==> src/rtl/ifetch_queue_if.sv <==
// Fetch-stage bus bundle: imem request/response, redirect, and decoder handshake.
// Handshake rule for both req and out channels: a transfer happens on a rising
// clock edge where valid && ready; valid never depends on ready; the payload is
// held stable while valid is high and ready is low. imem responses and
// redirects carry no ready signal and are always taken when valid.
interface ifetch_queue_if;
  logic        imem_req_valid;
  logic [31:0] imem_req_addr;
  logic        imem_req_ready;
  logic        imem_resp_valid;
  logic [31:0] imem_resp_data;
  logic        redirect_valid;
  logic [31:0] redirect_pc;
  logic        out_valid;
  logic [31:0] out_inst;
  logic [31:0] out_pc;
  logic        out_ready;

  // Fetch unit side
  modport master (
    output imem_req_valid, imem_req_addr,
    input  imem_req_ready,
    input  imem_resp_valid, imem_resp_data,
    input  redirect_valid, redirect_pc,
    output out_valid, out_inst, out_pc,
    input  out_ready
  );

  // Environment side (imem, branch unit, decoder)
  modport slave (
    input  imem_req_valid, imem_req_addr,
    output imem_req_ready,
    output imem_resp_valid, imem_resp_data,
    output redirect_valid, redirect_pc,
    input  out_valid, out_inst, out_pc,
    output out_ready
  );
endinterface

==> src/rtl/ifetch_queue.sv <==
// Instruction fetch queue: issues sequential word fetches under a credit limit,
// buffers returned instructions with their PCs and hands them to the decoder.
// A redirect flushes the buffer and marks all in-flight responses for discard.
module ifetch_queue #(
  parameter int          DEPTH    = 4,
  parameter logic [31:0] RESET_PC = 32'h0000_0000
) (
  input logic             clk,
  input logic             reset,
  ifetch_queue_if.master  io_bus
);
  localparam int AW = $clog2(DEPTH);
  localparam int CW = AW + 1;
  localparam int SW = CW + 1;
  localparam logic [SW-1:0] L_DEPTH = SW'(DEPTH);
  localparam logic [AW-1:0] PTR_ONE = AW'(1);

  logic [31:0]   r_fetch_pc;
  logic [CW-1:0] r_count;
  logic [CW-1:0] r_outstanding;
  logic [CW-1:0] r_drop_cnt;

  // Instruction FIFO (data + pc)
  logic [31:0]   r_inst_mem [DEPTH];
  logic [31:0]   r_pc_mem   [DEPTH];
  logic [AW-1:0] r_wr_ptr;
  logic [AW-1:0] r_rd_ptr;

  // Address of every accepted request, consumed in order by responses
  logic [31:0]   r_req_pc_mem [DEPTH];
  logic [AW-1:0] r_req_wr_ptr;
  logic [AW-1:0] r_req_rd_ptr;

  logic [SW-1:0] w_credit_used;
  logic          w_req_valid;
  logic          w_accept;
  logic          w_resp;
  logic          w_resp_drop;
  logic          w_push;
  logic          w_out_valid;
  logic          w_pop;
  logic [CW-1:0] w_outstanding_next;
  logic [31:0]   w_resp_pc;
  logic [31:0]   w_redirect_pc;

  // Every FIFO slot or in-flight request holds one credit, so a response
  // always finds room and the imem never needs back-pressure.
  assign w_credit_used      = SW'(r_count) + SW'(r_outstanding);
  assign w_req_valid        = !reset && !io_bus.redirect_valid && (w_credit_used < L_DEPTH);
  assign w_accept           = w_req_valid && io_bus.imem_req_ready;
  assign w_resp             = io_bus.imem_resp_valid;
  // Stale responses are always older than any post-redirect request, so
  // discarding the first drop_cnt responses removes exactly the stale ones.
  assign w_resp_drop        = w_resp && (io_bus.redirect_valid || (r_drop_cnt != '0));
  assign w_push             = w_resp && !w_resp_drop;
  assign w_out_valid        = (r_count != '0);
  assign w_pop              = w_out_valid && io_bus.out_ready && !io_bus.redirect_valid;
  assign w_outstanding_next = r_outstanding + CW'(w_accept) - CW'(w_resp);
  assign w_resp_pc          = r_req_pc_mem[r_req_rd_ptr];
  assign w_redirect_pc      = io_bus.redirect_pc & 32'hFFFF_FFFC;

  assign io_bus.imem_req_valid = w_req_valid;
  assign io_bus.imem_req_addr  = r_fetch_pc;
  assign io_bus.out_valid      = w_out_valid;
  assign io_bus.out_inst       = r_inst_mem[r_rd_ptr];
  assign io_bus.out_pc         = r_pc_mem[r_rd_ptr];

  // Fetch PC, occupancy, in-flight and discard counters, queue pointers
  always_ff @(posedge clk) begin
    if (reset) begin
      r_fetch_pc    <= RESET_PC;
      r_count       <= '0;
      r_outstanding <= '0;
      r_drop_cnt    <= '0;
      r_wr_ptr      <= '0;
      r_rd_ptr      <= '0;
      r_req_wr_ptr  <= '0;
      r_req_rd_ptr  <= '0;
    end else begin
      r_outstanding <= w_outstanding_next;
      if (w_accept) r_req_wr_ptr <= r_req_wr_ptr + PTR_ONE;
      if (w_resp)   r_req_rd_ptr <= r_req_rd_ptr + PTR_ONE;
      if (io_bus.redirect_valid) begin
        r_fetch_pc <= w_redirect_pc;
        r_count    <= '0;
        r_wr_ptr   <= '0;
        r_rd_ptr   <= '0;
        r_drop_cnt <= w_outstanding_next;
      end else begin
        if (w_accept) r_fetch_pc <= r_fetch_pc + 32'd4;
        r_count <= r_count + CW'(w_push) - CW'(w_pop);
        if (w_push) r_wr_ptr <= r_wr_ptr + PTR_ONE;
        if (w_pop)  r_rd_ptr <= r_rd_ptr + PTR_ONE;
        if (w_resp && (r_drop_cnt != '0)) r_drop_cnt <= r_drop_cnt - CW'(1);
      end
    end
  end

  // Payload storage; contents are only meaningful behind the valid counters
  always_ff @(posedge clk) begin
    if (w_push) begin
      r_inst_mem[r_wr_ptr] <= io_bus.imem_resp_data;
      r_pc_mem[r_wr_ptr]   <= w_resp_pc;
    end
    if (w_accept) r_req_pc_mem[r_req_wr_ptr] <= r_fetch_pc;
  end

  // A response with nothing in flight means the imem and this unit disagree
  a_resp_has_req: assert property (@(posedge clk) disable iff (reset)
    io_bus.imem_resp_valid |-> (r_outstanding != '0));

endmodule

==> src/flat_wrapper.sv <==
// flat-port wrapper written by rule: the top's interface ports become plain ports
module ifetch_queue_flat 
#(
  parameter int          DEPTH    = 4,
  parameter logic [31:0] RESET_PC = 32'h0000_0000
)
  (clk, reset, io_bus_imem_req_valid, io_bus_imem_req_addr, io_bus_imem_req_ready, io_bus_imem_resp_valid, io_bus_imem_resp_data, io_bus_redirect_valid, io_bus_redirect_pc, io_bus_out_valid, io_bus_out_inst, io_bus_out_pc, io_bus_out_ready);
  ifetch_queue_if io_bus_i ();
  input logic clk;
  input logic reset;
  output wire logic [$bits(io_bus_i.imem_req_valid)-1:0] io_bus_imem_req_valid;
  output wire logic [$bits(io_bus_i.imem_req_addr)-1:0] io_bus_imem_req_addr;
  input wire logic [$bits(io_bus_i.imem_req_ready)-1:0] io_bus_imem_req_ready;
  input wire logic [$bits(io_bus_i.imem_resp_valid)-1:0] io_bus_imem_resp_valid;
  input wire logic [$bits(io_bus_i.imem_resp_data)-1:0] io_bus_imem_resp_data;
  input wire logic [$bits(io_bus_i.redirect_valid)-1:0] io_bus_redirect_valid;
  input wire logic [$bits(io_bus_i.redirect_pc)-1:0] io_bus_redirect_pc;
  output wire logic [$bits(io_bus_i.out_valid)-1:0] io_bus_out_valid;
  output wire logic [$bits(io_bus_i.out_inst)-1:0] io_bus_out_inst;
  output wire logic [$bits(io_bus_i.out_pc)-1:0] io_bus_out_pc;
  input wire logic [$bits(io_bus_i.out_ready)-1:0] io_bus_out_ready;
  assign io_bus_imem_req_valid = io_bus_i.imem_req_valid;
  assign io_bus_imem_req_addr = io_bus_i.imem_req_addr;
  assign io_bus_i.imem_req_ready = io_bus_imem_req_ready;
  assign io_bus_i.imem_resp_valid = io_bus_imem_resp_valid;
  assign io_bus_i.imem_resp_data = io_bus_imem_resp_data;
  assign io_bus_i.redirect_valid = io_bus_redirect_valid;
  assign io_bus_i.redirect_pc = io_bus_redirect_pc;
  assign io_bus_out_valid = io_bus_i.out_valid;
  assign io_bus_out_inst = io_bus_i.out_inst;
  assign io_bus_out_pc = io_bus_i.out_pc;
  assign io_bus_i.out_ready = io_bus_out_ready;
  ifetch_queue #(.DEPTH(DEPTH), .RESET_PC(RESET_PC)) u_core (.clk(clk), .reset(reset), .io_bus(io_bus_i));
endmodule
==> config.mk <==
export PLATFORM = asap7
export DESIGN_NAME = ifetch_queue_flat
export DESIGN_NICKNAME = d
export VERILOG_FILES = /design/src/rtl/ifetch_queue_if.sv /design/src/rtl/ifetch_queue.sv /design/src/flat_wrapper.sv
export SDC_FILE = /design/constraint.sdc
export NUM_CORES = 1
export LEC_CHECK = 0
export BUFFER_PORTS_ARGS = -buffer_cell BUFx4_ASAP7_75t_R
export CAP_MARGIN = 25
export CORE_MARGIN = 0.75
export CORE_UTILIZATION = 45
export CORNER = TC
export CTS_BUF_LIST = BUFx2_ASAP7_75t_R
export DETAILED_ROUTE_END_ITERATION = 8
export GPL_TIMING_DRIVEN = 1
export PLACE_DENSITY = 0.63
export SLEW_MARGIN = 10
export SYNTH_ARGS = -nofsm -noshare
export SYNTH_HDL_FRONTEND = slang
export SYNTH_SLANG_ARGS = --single-unit
==> constraint.sdc <==
# times in ps, capacitances in fF
create_clock -name clk -period 440 [get_ports clk]
set_clock_uncertainty 5 [all_clocks]
set_input_delay 66 -clock clk [delete_from_list [all_inputs] [get_ports clk]]
set_output_delay 66 -clock clk [all_outputs]
set_load 5 [all_outputs]
==> results of run 1 <==
==> sequential cells by signal, indices dropped and copies added, names as in the netlist, named ones only <==
name / count
u_core.io_bus.imem_req_addr: 30
u_core.r_drop_cnt: 3
u_core.r_pc_mem: 120
u_core.r_req_rd_ptr: 2
u_core.r_req_pc_mem: 120
u_core.r_rd_ptr: 2
u_core.r_count: 3
u_core.r_outstanding: 3
u_core.r_wr_ptr: 2
u_core.r_inst_mem: 128
u_core.r_req_wr_ptr: 2
==> worst max-delay path, stage by stage (launching register included) <==
cell	delay [ps]
DFFHQNx3	72
BUFx6f	28
BUFx12f	22
BUFx16f	24
NAND2x2	8
OA211x2	35
AO21x1	28
BUFx6f	23
==> metrics by stage <==
stage	std cells	total power (µW)	setup slack, ps	TNS [ps]
floorplan	2279	2790	80.2	0
global placement	2477	3060	66.5	0
detailed placement	2477	3070	63.8	0
CTS	2719	3730	-6.00	-61.5
global route	2797	3920	-12.5	-340
finish	2797	3790	10.8	0
==> per-layer routing <==
metal / vias up / part of all wire
M7: - / 0
M6: 0 / 0
M5: 0 / 0.023
M4: 177 / 0.093
M3: 1051 / 0.46
M2: 11200 / 0.42
M1: 7991 / -
==> worst max-delay path by stage <==
| stage | start | endpoint | slack [ps] |
|---|---|---|---|
| finish | register | io_bus_out_inst[12] | 11 |
| global route | register | io_bus_out_inst[12] | -13 |
| CTS | register | io_bus_out_inst[16] | -6 |
| detailed placement | reset | u_core.io_bus.imem_req_addr[8]$_SDFFE_PP0P_ | 64 |
| global placement | reset | u_core.io_bus.imem_req_addr[8]$_SDFFE_PP0P_ | 67 |
| floorplan | u_core.r_outstanding[1]$_SDFF_PP0_ | u_core.r_drop_cnt[1]$_SDFFE_PP0P_ | 80 |
==> cells by family after synthesis <==
kind of cell	synth area share
DFF	0.432
other	0.000155
AOI/OAI and AO/OA	0.260
xor gates and xnor gates	0.00985
and+or+nand+nor	0.212
buffers and inverters	0.0855
adders and majority gates	0.00144
==> cells in the final DEF, fill, tap and decap left out, types with 21 or more instances in the layout <==
cell type  netlist  layout
DFFHQNx1       419     416
AO21x1         322     320
NAND2x1        291     283
BUFx2          176     282
OA21x2         257     257
INVx1          235     234
NOR2x1         181     181
BUFx4            0     104
OA211x2        101     101
AND2x2          75      75
OR2x2           71      71
BUFx6f           3      56
OR3x1           27      27
BUFx3            6      21
==> timing repair <==
action,CTS,global route
hold buffers,113,54
setup buffers,1,8
endpoints found under the hold margin,166,136
pin swaps,0,30
resized for setup,10,147
endpoints found under the setup margin,62,62
cloned,2,17
==> final cells by class <==
type                       instances  area share
multi-input combinational       1435       0.419
clock inverter                    11     0.00214
inverter                         235      0.0316
tap                              184      0.0164
tie                                4    0.000535
timing repair buffer             394       0.130
sequential                       419       0.374
clock buffer                     115      0.0257
==> cells in the mapped netlist, drive strengths merged <==
cell,number,area share
AO221,2,0.0010
AOI211,1,0.00062
AND4,4,0.0014
AOI21,14,0.0058
AND2,75,0.023
XNOR2,15,0.0087
OA21,257,0.093
XOR2,2,0.0011
OR2,71,0.022
DFFHQN,419,0.43
BUF,186,0.049
AO222,1,0.00062
AO32,15,0.0062
OA31,1,0.00077
OR5,5,0.0021
AND5,1,0.00041
OR4,8,0.0029
OA22,1,0.00052
NAND2,291,0.090
AND3,17,0.0053
AO21,322,0.10
OAI21,9,0.0037
FA,2,0.0014
OR3,27,0.0084
TIELO,1,0.00015
INV,235,0.036
OA211,101,0.042
NOR2,181,0.056
AO211,2,0.0016
AO22,10,0.0047
==> report_power, final <==
part | internal (µW) | leakage, µW | switching (µW)
clock | 263 | 0.00851 | 410
combinational | 747 | 0.231 | 620
sequential | 1600 | 0.0931 | 156
total | 2610 | 0.333 | 1190
==> metrics.md, run 1 <==
| Metric | Value |
|---|---|
| Run status | `finished, final reports clean` |
| Vias per cell | `7.30` |
| Fin. max-slew vios | `0` |
| DR WL M4 | `a little under 600 µm` |
| H-tree depth | `3` |
| Drt wl/cell | `~2.3 µm` |
| M3 Use GR | `0.194` |
| Syn-to-layout area delta | `15.5%` |
| GR Layer Usage M2 | `0.249` |
| Max VDD drop | `about 3.0 mV` |
| Critical Path RT | `roughly 370 ps` |
| Global placement routability congestion | `0.535` |
| Initial core utilization | `0.454` |
| Hold EP | `u_core.r_req_wr_ptr[1]$_SDFFE_PP0P_` |
| First-pass GRT wire length | `9180 µm` |
| Clk Latency, worst-skew pair | `approximately 110 ps` |
| WL final | `~6300 µm` |
| RSZ-0062 raised after global routing | `true` |
| Post-route ant nets | `0` |
| Sequential share of the synthesized area | `0.432` |
| Clock transition at path regs | `between 20 and 30 ps` |
| Yosys cell types | `35` |
| Leak pwr | `around 0.33 µW` |
| Remaining routing DRC violations | `0` |
| Ys Warns | `1` |
| # fillers | `between 3000 and 4000` |
| FP Rows | `just over 90` |
| Multi-input gate area | `137 µm²` |
| Hpwl dp | `3560 µm` |
| First-pass DRT Iterations | `6` |
| Fin crit period | `429 ps` |
| Share of cells above drive strength 1 | `0.405` |
| Post-layout util | `0.525` |
| Worst Hold Depth | `5` |
| Clock buffer count from CTS | `76` |
| Fin. Hold Viols | `0` |
| CP Max Fanout | `6` |
| Cells after Synth | `approximately 2300` |
| Vias in the first global route | `about 18000` |
| Ports | `approximately 170` |
| Hold WC Path Type | `in -> reg` |
| Port bufs | `about 160` |
| Total number of vias | `around 20000` |
| Mapped cell area | `about 280 µm²` |
| FF-to-FF setup slack | `61 ps` |
| Slew headroom | `0.325` |
| M4 Usage GRT | `0.0248` |
| R2R Path End | `u_core.io_bus.imem_req_addr[30]$_SDFFE_PP0P_` |
| Post-synthesis average cell area | `between 0.1 and 0.15 µm²` |
| Ant diodes | `0` |
| Slew @ Worst Pin | `216 ps` |
| Net count, final | `around 2600` |
| GRT Total Usage | `0.100` |
| CP Capture Type | `output pin` |
| Max-Cap Viols | `0` |
| Core area | `~620 µm²` |
| Root Driver | `BUFx2` |
| Die span in x | `around 27 µm` |
| Worst reg2reg path depth | `6` |
| Final Instance Area | `approximately 330 µm²` |
| Arr. time, crit path | `between 300 and 400 ps` |
| Setup-failing EPs final | `0` |
| Final cycle utilization of the critical path | `0.976` |
| FF-to-FF Start | `u_core.io_bus.imem_req_addr[9]$_SDFFE_PP0P_` |
| Hold_ws | `15.8 ps` |
| Placed cell area | `between 200 and 300 µm²` |
| Die H | `26.6 µm` |
| Clock sink total | `roughly 420` |
| Maximum clock frequency | `between 2 and 2.5 GHz` |
| PwrDens | `~12000 nW/µm²` |
| Clk buf depth | `3` |
| CP startpoint kind | `register` |
| Hold Path Origin | `reset` |
| Busiest grt layer | `M2` |
| WL M3 | `just under 3000 µm` |
| Wl on M2 | `2660 µm` |
| Setup CP Type | `reg -> out` |
| CTS tree | `built` |
| Largest net degree at the start of global routing | `86` |
| Aggregate global routing overflow | `0` |
| Total Die Area | `slightly above 700 µm²` |
| Yosys reg bits | `~420` |
| Iter 0 DRT Violations | `403` |
| Register area | `122 µm²` |
Power figures use the tool's default switching activity.
==> run 2: changes to the inputs <==
--- a/config.mk
+++ b/config.mk
@@ -6,7 +6,8 @@
 export NUM_CORES = 1
 export LEC_CHECK = 0
 export BUFFER_PORTS_ARGS = -buffer_cell BUFx4_ASAP7_75t_R
-export CAP_MARGIN = 25
+export CAP_MARGIN = 20
+export CORE_ASPECT_RATIO = 1.25
 export CORE_MARGIN = 0.75
 export CORE_UTILIZATION = 45
 export CORNER = TC
==> run 2 against run 1 <==
  * Count of clock-buffer cells in the layout rose by 6
  * Die area barely moved
  * Utilization fell by 0.31 points
  * Sequential power barely moved
  * Fmax rose by 0.92%
  * Critical path depth did not move
  * Sequential cell count did not move
  * Design area fell by 0.46%
  * First-iteration DRC count fell by 14%
  * Non-clock buffer count rose by 6
  * Clock power rose by 0.6%
  * Total power fell by 0.62%
  * Critical endpoint is now io_bus_out_pc[10]
==> metrics.md, run 2 (synthesized netlist as in run 1, its figures left out) <==
| Metric | Value |
|---|---|
| Post-Route Setup TNS | `0 ps` |
| Register area | `roughly 120 µm²` |
| Setup-failing EPs final | `0` |
| Iter 0 DRT Violations | `about 350` |
| DR WL M4 | `around 540 µm` |
| Worst reg2reg path depth | `6` |
| Top Layer Used | `M5` |
| Most common cell after layout, fill and taps aside | `DFFHQNx1` |
| Syn-to-layout area delta | `15.0%` |
| Clock sink total | `about 420` |
| Clock transition at path regs | `26 ps` |
| Vias per cell | `7.08` |
| GRT Total Usage | `0.101` |
| Setup CP Type | `reg -> out` |
| Top reg by flops | `u_core.r_inst_mem` |
| Max-Cap Viols | `0` |
| Die span in x | `23.9 µm` |
| Max VDD drop | `roughly 3.7 mV` |
| Inst Count DP | `between 2000 and 3000` |
| Drt wl/cell | `around 2.2 µm` |
| Share of cells above drive strength 1 | `0.405` |
| Critical-path top delay cell | `DFFHQNx3` |
| Post-layout util | `0.522` |
| Psw | `between 1000 and 1500 µW` |
| Vias in the first global route | `approximately 18000` |
| Commonest cells after routing, fill and taps aside | `416 x DFFHQNx1, 320 x AO21x1, 286 x NAND2x1` |
| Hold WC Path Type | `in -> reg` |
| FP Rows | `103` |
| Total Die Area | `roughly 710 µm²` |
| CP cell instances | `BUFx6f, BUFx12f, BUFx12f, NAND2x1, OA211x2, AO21x1, BUFx6f` |
| Logic pwr share | `0.357` |
| Initial core utilization | `0.454` |
| Clk Latency, worst-skew pair | `about 110 ps` |
| Die H | `roughly 30 µm` |
| Hpwl dp | `~3600 µm` |
| Aggregate global routing overflow | `0` |
| Fin. Hold Viols | `0` |
| First-pass GRT wire length | `between 9000 and 10000 µm` |
| PwrDens | `about 12000 nW/µm²` |
| Maximum clock frequency | `2.35 GHz` |
| Fin. max-slew vios | `0` |
| Final Instance Area | `between 300 and 400 µm²` |
| WL final | `about 6200 µm` |
| CP startpoint kind | `register` |
| Reg power frac | `0.464` |
| Total number of vias | `roughly 20000` |
| Ports | `~170` |
| Arr. time, crit path | `roughly 350 ps` |
| Run status | `finished, final reports clean` |
| Critical Path RT | `about 370 ps` |
| CP Capture Type | `output pin` |
| First-pass DRT Iterations | `4` |
| Post-route ant nets | `0` |
| Wl on M2 | `between 2000 and 2500 µm` |
| Worst Hold Depth | `4` |
| Core area | `roughly 620 µm²` |
| Switching share of power | `0.310` |
| WP buf/inv | `4` |
| Clk buf depth | `3` |
| Slowest stage delay, CP | `approximately 73 ps` |
| Slew headroom | `0.360` |
| Leak pwr | `about 0.32 µW` |
| Largest net degree at the start of global routing | `85` |
| # fillers | `3200` |
| Final cycle utilization of the critical path | `0.967` |
| Clock Power Share | `0.180` |
| CP Depth | `7` |
| Placed cell area | `between 200 and 300 µm²` |
| CTS tree | `built` |
| Ant diodes | `0` |
| Largest regs | `u_core.r_inst_mem (128), u_core.r_pc_mem (120), u_core.r_req_pc_mem (120)` |
| Fin crit period | `~430 ps` |
| CP Max Fanout | `8` |
| Multi-input gate area | `137 µm²` |
| Max FFs per register | `128` |
| Total power | `approximately 3800 µW` |
| Root Driver | `BUFx2` |
| Internal | `around 2600 µW` |
| Remaining routing DRC violations | `0` |
| Slew @ Worst Pin | `between 200 and 250 ps` |
| H-tree depth | `3` |
| Port bufs | `~160` |
| Family with the most delay on the worst path | `buffers and inverters` |
| Final Non-Filler Cells | `between 2000 and 3000` |
| Clock buffer count from CTS | `75` |
| Net count, final | `~2600` |
| WL M3 | `approximately 3000 µm` |
| RSZ-0062 raised after global routing | `true` |
| Global placement routability congestion | `approximately 0.54` |
-- run 2: cell types whose count changed in the layout (fill, tap and decap cells not counted), moves of 2 or more --
cell / delta
NAND2x2: -3
BUFx16f: -2
NAND2x1: +3
BUFx3: +23
BUFx4f: +10
BUFx6f: -20
BUFx10: -5
BUFx12f: -3
INVx3: -2
BUFx2: +3
BUFx4: +7
-- run 2: per-layer routing --
layer  up-vias  global-route usage
M3         927               0.207
M1        8005                   -
M2       10900               0.231
M6           0                   0
M5           0              0.0243
M7           -                   0
M4         159              0.0268
-- run 2: cell type report --
type	count	area share
multi-input combinational	1435	0.421
sequential	419	0.376
clock buffer	121	0.0271
tie	4	0.000538
tap	206	0.0185
inverter	235	0.0317
clock inverter	7	0.00126
timing repair buffer	400	0.124
-- run 2: final timing paths --
| path | to | slack [ps] | start |
|---|---|---|---|
| max | io_bus_out_pc[10] | 15 | register |
| min | u_core.r_count[0]$_SDFF_PP0_ | 17 | io_bus_redirect_valid |
| max reg2reg | u_core.io_bus.imem_req_addr[30]$_SDFFE_PP0P_ | 67 | u_core.io_bus.imem_req_addr[2]$_SDFFE_PP0P_ |
| min reg2reg | register | 54 | u_core.r_rd_ptr[1]$_SDFFE_PP0P_ |
-- run 2: repair_timing --
item,4_1_cts,5_1_grt
setup buffers,1,12
resized for setup,12,115
hold buffers,115,49
pin swaps,0,30
cloned,0,11
endpoints found under the setup margin,61,61
hold endpoints to repair,164,96
-- run 2: power groups by stage --
stage / combinational [µW] / sequential (µW) / clock (µW)
floorplan: 1010 / 1780 / 0
global placement: 1260 / 1800 / 0
detailed placement: 1270 / 1800 / 0
CTS: 1300 / 1750 / 691
global route: 1410 / 1760 / 734
finish: 1340 / 1750 / 677
-- run 2: worst reg2reg max path: cells and delay by family (launching register included) --
kind / cells / stage delay (ps)
compound gates: 1 / 32
xor+xnor: 1 / 25
buf+inv: 1 / 19
flops: 1 / 79
simple gates: 3 / 214
-- run 2: per-stage QoR --
step	setup slack [ps]	hold slack, ps
6_report	14.7	17.2
2_1_floorplan	80.2	58.6
3_5_place_dp	66.9	60.0
5_1_grt	-9.85	0.160
4_1_cts	-6.55	0.123
3_3_place_gp	70.7	59.8
==> run 3: changes to the inputs <==
--- a/config.mk
+++ b/config.mk
@@ -5,6 +5,7 @@
 export SDC_FILE = /design/constraint.sdc
 export NUM_CORES = 1
 export LEC_CHECK = 0
+export ABC_AREA = 1
 export BUFFER_PORTS_ARGS = -buffer_cell BUFx4_ASAP7_75t_R
 export CAP_MARGIN = 20
 export CORE_ASPECT_RATIO = 1.25
==> run 3 against run 2 <==
  * Clock power fell by 2%
  * Design area fell by 4.4%
  * Area after synthesis fell by 3.3%
  * Hold slack got worse by 2.9 ps
  * Die area fell by 3.1%
  * Combinational power fell by 3%
  * Highest routed layer unchanged
==> metrics.md, run 3 <==
| Metric | Value |
|---|---|
| Top FF cell, synth | `DFFHQNx1` |
| Fin. max-slew vios | `0` |
| Maximum clock frequency | `around 2.4 GHz` |
| Clock transition at path regs | `26 ps` |
| First-pass GRT wire length | `8820 µm` |
| Syn-to-layout area delta | `13.7%` |
| Pre-CTS WS | `59.0 ps` |
| # fillers | `between 3000 and 4000` |
| DR WL M4 | `473 µm` |
| Post-synthesis average cell area | `between 0.1 and 0.15 µm²` |
| Ant diodes | `0` |
| GRT Total Usage | `0.0978` |
| H-tree depth | `3` |
| Share of the synthesized area in the top cell type | `0.447` |
| Max VDD drop | `slightly below 6 mV` |
| Iter 0 DRT Violations | `389` |
| Post-route ant nets | `0` |
| Ys Warns | `1` |
| PwrDens | `12000 nW/µm²` |
| Total Die Area | `roughly 680 µm²` |
| Family with the most delay on the worst path | `buffers and inverters` |
| Most common cell after layout, fill and taps aside | `AO21x1` |
| Sequential share of the synthesized area | `0.447` |
| First-pass DRT Iterations | `4` |
| Net count, final | `2437` |
| Port bufs | `161` |
| Wl on M2 | `around 2300 µm` |
| Setup-failing EPs final | `0` |
| Worst reg2reg path depth | `6` |
| Slew headroom | `0.246` |
| Mapped cell area | `273 µm²` |
| Final Instance Area | `approximately 310 µm²` |
| FF-to-FF setup slack | `around 74 ps` |
| Aggregate global routing overflow | `0` |
| Vias in the first global route | `about 18000` |
| Asr flop ratio synth | `0` |
| Slowest stage delay, CP | `approximately 83 ps` |
| Die span in x | `around 24 µm` |
| Initial core utilization | `0.455` |
| Hpwl dp | `approximately 3200 µm` |
| Vias per cell | `slightly above 7` |
| Final Non-Filler Cells | `2613` |
| Leak pwr | `between 0.2 and 0.3 µW` |
| Top post-synthesis cells by area | `DFFHQNx1 45%, AO21x1 20%, NOR2x1 11%` |
| Count leader, synth | `AO21x1` |
| Setup CP Type | `reg -> out` |
| Final WS setup | `~21 ps` |
| Total power | `approximately 3700 µW` |
| CP Depth | `6` |
| CP Max Fanout | `29` |
| Synth top cells by count | `625 x AO21x1, 419 x DFFHQNx1, 340 x NOR2x1` |
| Global placement routability congestion | `between 0.5 and 0.6` |
| CP startpoint kind | `register` |
| Root Driver | `BUFx2` |
| WL M3 | `just under 3000 µm` |
| Largest regs | `u_core.r_inst_mem (128), u_core.r_pc_mem (120), u_core.r_req_pc_mem (120)` |
| Fin. Hold Viols | `0` |
| Fin crit period | `419 ps` |
| FP Rows | `101` |
| Slew @ Worst Pin | `roughly 240 ps` |
| Post-Route Setup TNS | `0 ps` |
| Clock sink total | `between 400 and 500` |
| CP Capture Type | `output pin` |
| Critical Path RT | `between 300 and 400 ps` |
| Drt wl/cell | `roughly 2.2 µm` |
| Top reg by flops | `u_core.r_inst_mem` |
| Clk Latency, worst-skew pair | `111 ps` |
| Remaining routing DRC violations | `0` |
| WL final | `slightly below 6000 µm` |
| Share of cells above drive strength 1 | `0.282` |
| Yosys cell types | `38` |
| Max-Cap Viols | `0` |
| Largest net degree at the start of global routing | `about 110` |
| Max FFs per register | `~130` |
| Post-synth top area cell | `DFFHQNx1` |
| Placed cell area | `285 µm²` |
| Clk buf depth | `3` |
| Arr. time, crit path | `between 300 and 400 ps` |
| Inst Count DP | `roughly 2300` |
| WP buf/inv | `4` |
| Final cycle utilization of the critical path | `0.953` |
| Core area | `roughly 600 µm²` |
| Commonest cells after routing, fill and taps aside | `625 x AO21x1, 416 x DFFHQNx1, 340 x NOR2x1` |
| CTS tree | `built` |
| Ports | `between 150 and 200` |
| Clock buffer count from CTS | `74` |
| Critical-path top delay cell | `DFFHQNx3` |
| CP cell instances | `BUFx6f, INVx8, BUFx10, AO21x1, NAND2x1, BUFx4` |
| Die H | `29.1 µm` |
| Cells after Synth | `between 2000 and 2500` |
| Total number of vias | `around 19000` |
| Worst Hold Depth | `5` |
| Hold WC Path Type | `in -> reg` |
| Yosys reg bits | `roughly 420` |
| RSZ-0062 raised after global routing | `true` |
| Run status | `finished, final reports clean` |
run 3: worst min-delay path, cell delays in order:
cell and delay [ps]:
BUFx2 15, BUFx4 24, BUFx2 19, AOI22x1 11, AOI21x1 10
run 3: final timing paths:
check	from	end
worst min-delay path	io_bus_redirect_pc[23]	u_core.io_bus.imem_req_addr[23]$_SDFFE_PP0P_
worst min register to register	u_core.r_req_pc_mem[3][2]$_DFFE_PP_	u_core.r_req_pc_mem[3][2]$_DFFE_PP_
worst max register to register	u_core.r_drop_cnt[0]$_SDFFE_PP0P_	u_core.r_inst_mem[0][2]$_DFFE_PP_
worst max-delay path	register	io_bus_out_pc[19]
run 3: layout make-up:
cell class	instances	area [µm²]	share of cell area
repair buffers	358	36.7	0.118
flip-flops and latches	419	122	0.393
clock buffers	119	8.68	0.0279
inverters	61	3.06	0.00985
multi-input cells	1446	134	0.431
tie cells	4	0.175	0.000563
well taps	202	5.89	0.0189
repair inverters	1	0.0875	0.000281
clock inverters	3	0.175	0.000563
run 3: kinds of logic after synthesis:
logic type	count (synthesis)	share of synthesized area
AO/OA/AOI/OAI	826	0.280
other	1	0.000160
AND/OR/NAND/NOR	600	0.198
flip-flops	419	0.447
XOR/XNOR	18	0.0106
adder cells (fa/ha/maj)	2	0.00149
buffers and inverters	222	0.0632
run 3: what timing repair did:
item / CTS / global route
gates cloned: 2 / 12
resized for setup: 18 / 84
setup buffers: 3 / 4
setup endpoints to repair: 62 / 62
endpoints found under the hold margin: 161 / 44
hold buffers: 124 / 27
pin swaps: 0 / 35
run 3: stage by stage:
stage | hold WS (ps) | util
2_1_floorplan | 58.4 | -
4_1_cts | 0.643 | 0.506
3_5_place_dp | 59.7 | 0.474
5_1_grt | 0.147 | 0.518
3_3_place_gp | 59.6 | 0.474
6_report | 14.3 | 0.518
run 3: where the power goes:
| part | leakage, µW | switching [µW] | internal (µW) |
|---|---|---|---|
| clock network | 0.00827 | 395 | 266 |
| logic | 0.188 | 593 | 702 |
| registers | 0.0921 | 174 | 1590 |
run 3: per-layer routing:
layer  track usage  part of all wire  vias to the layer above
M5          0.0242             0.024                        0
M4          0.0252             0.081                      153
M7               0                 0                        -
M2           0.216              0.39                    10400
M1               -                 -                     7540
M6               0                 0                        0
M3           0.210              0.50                      820
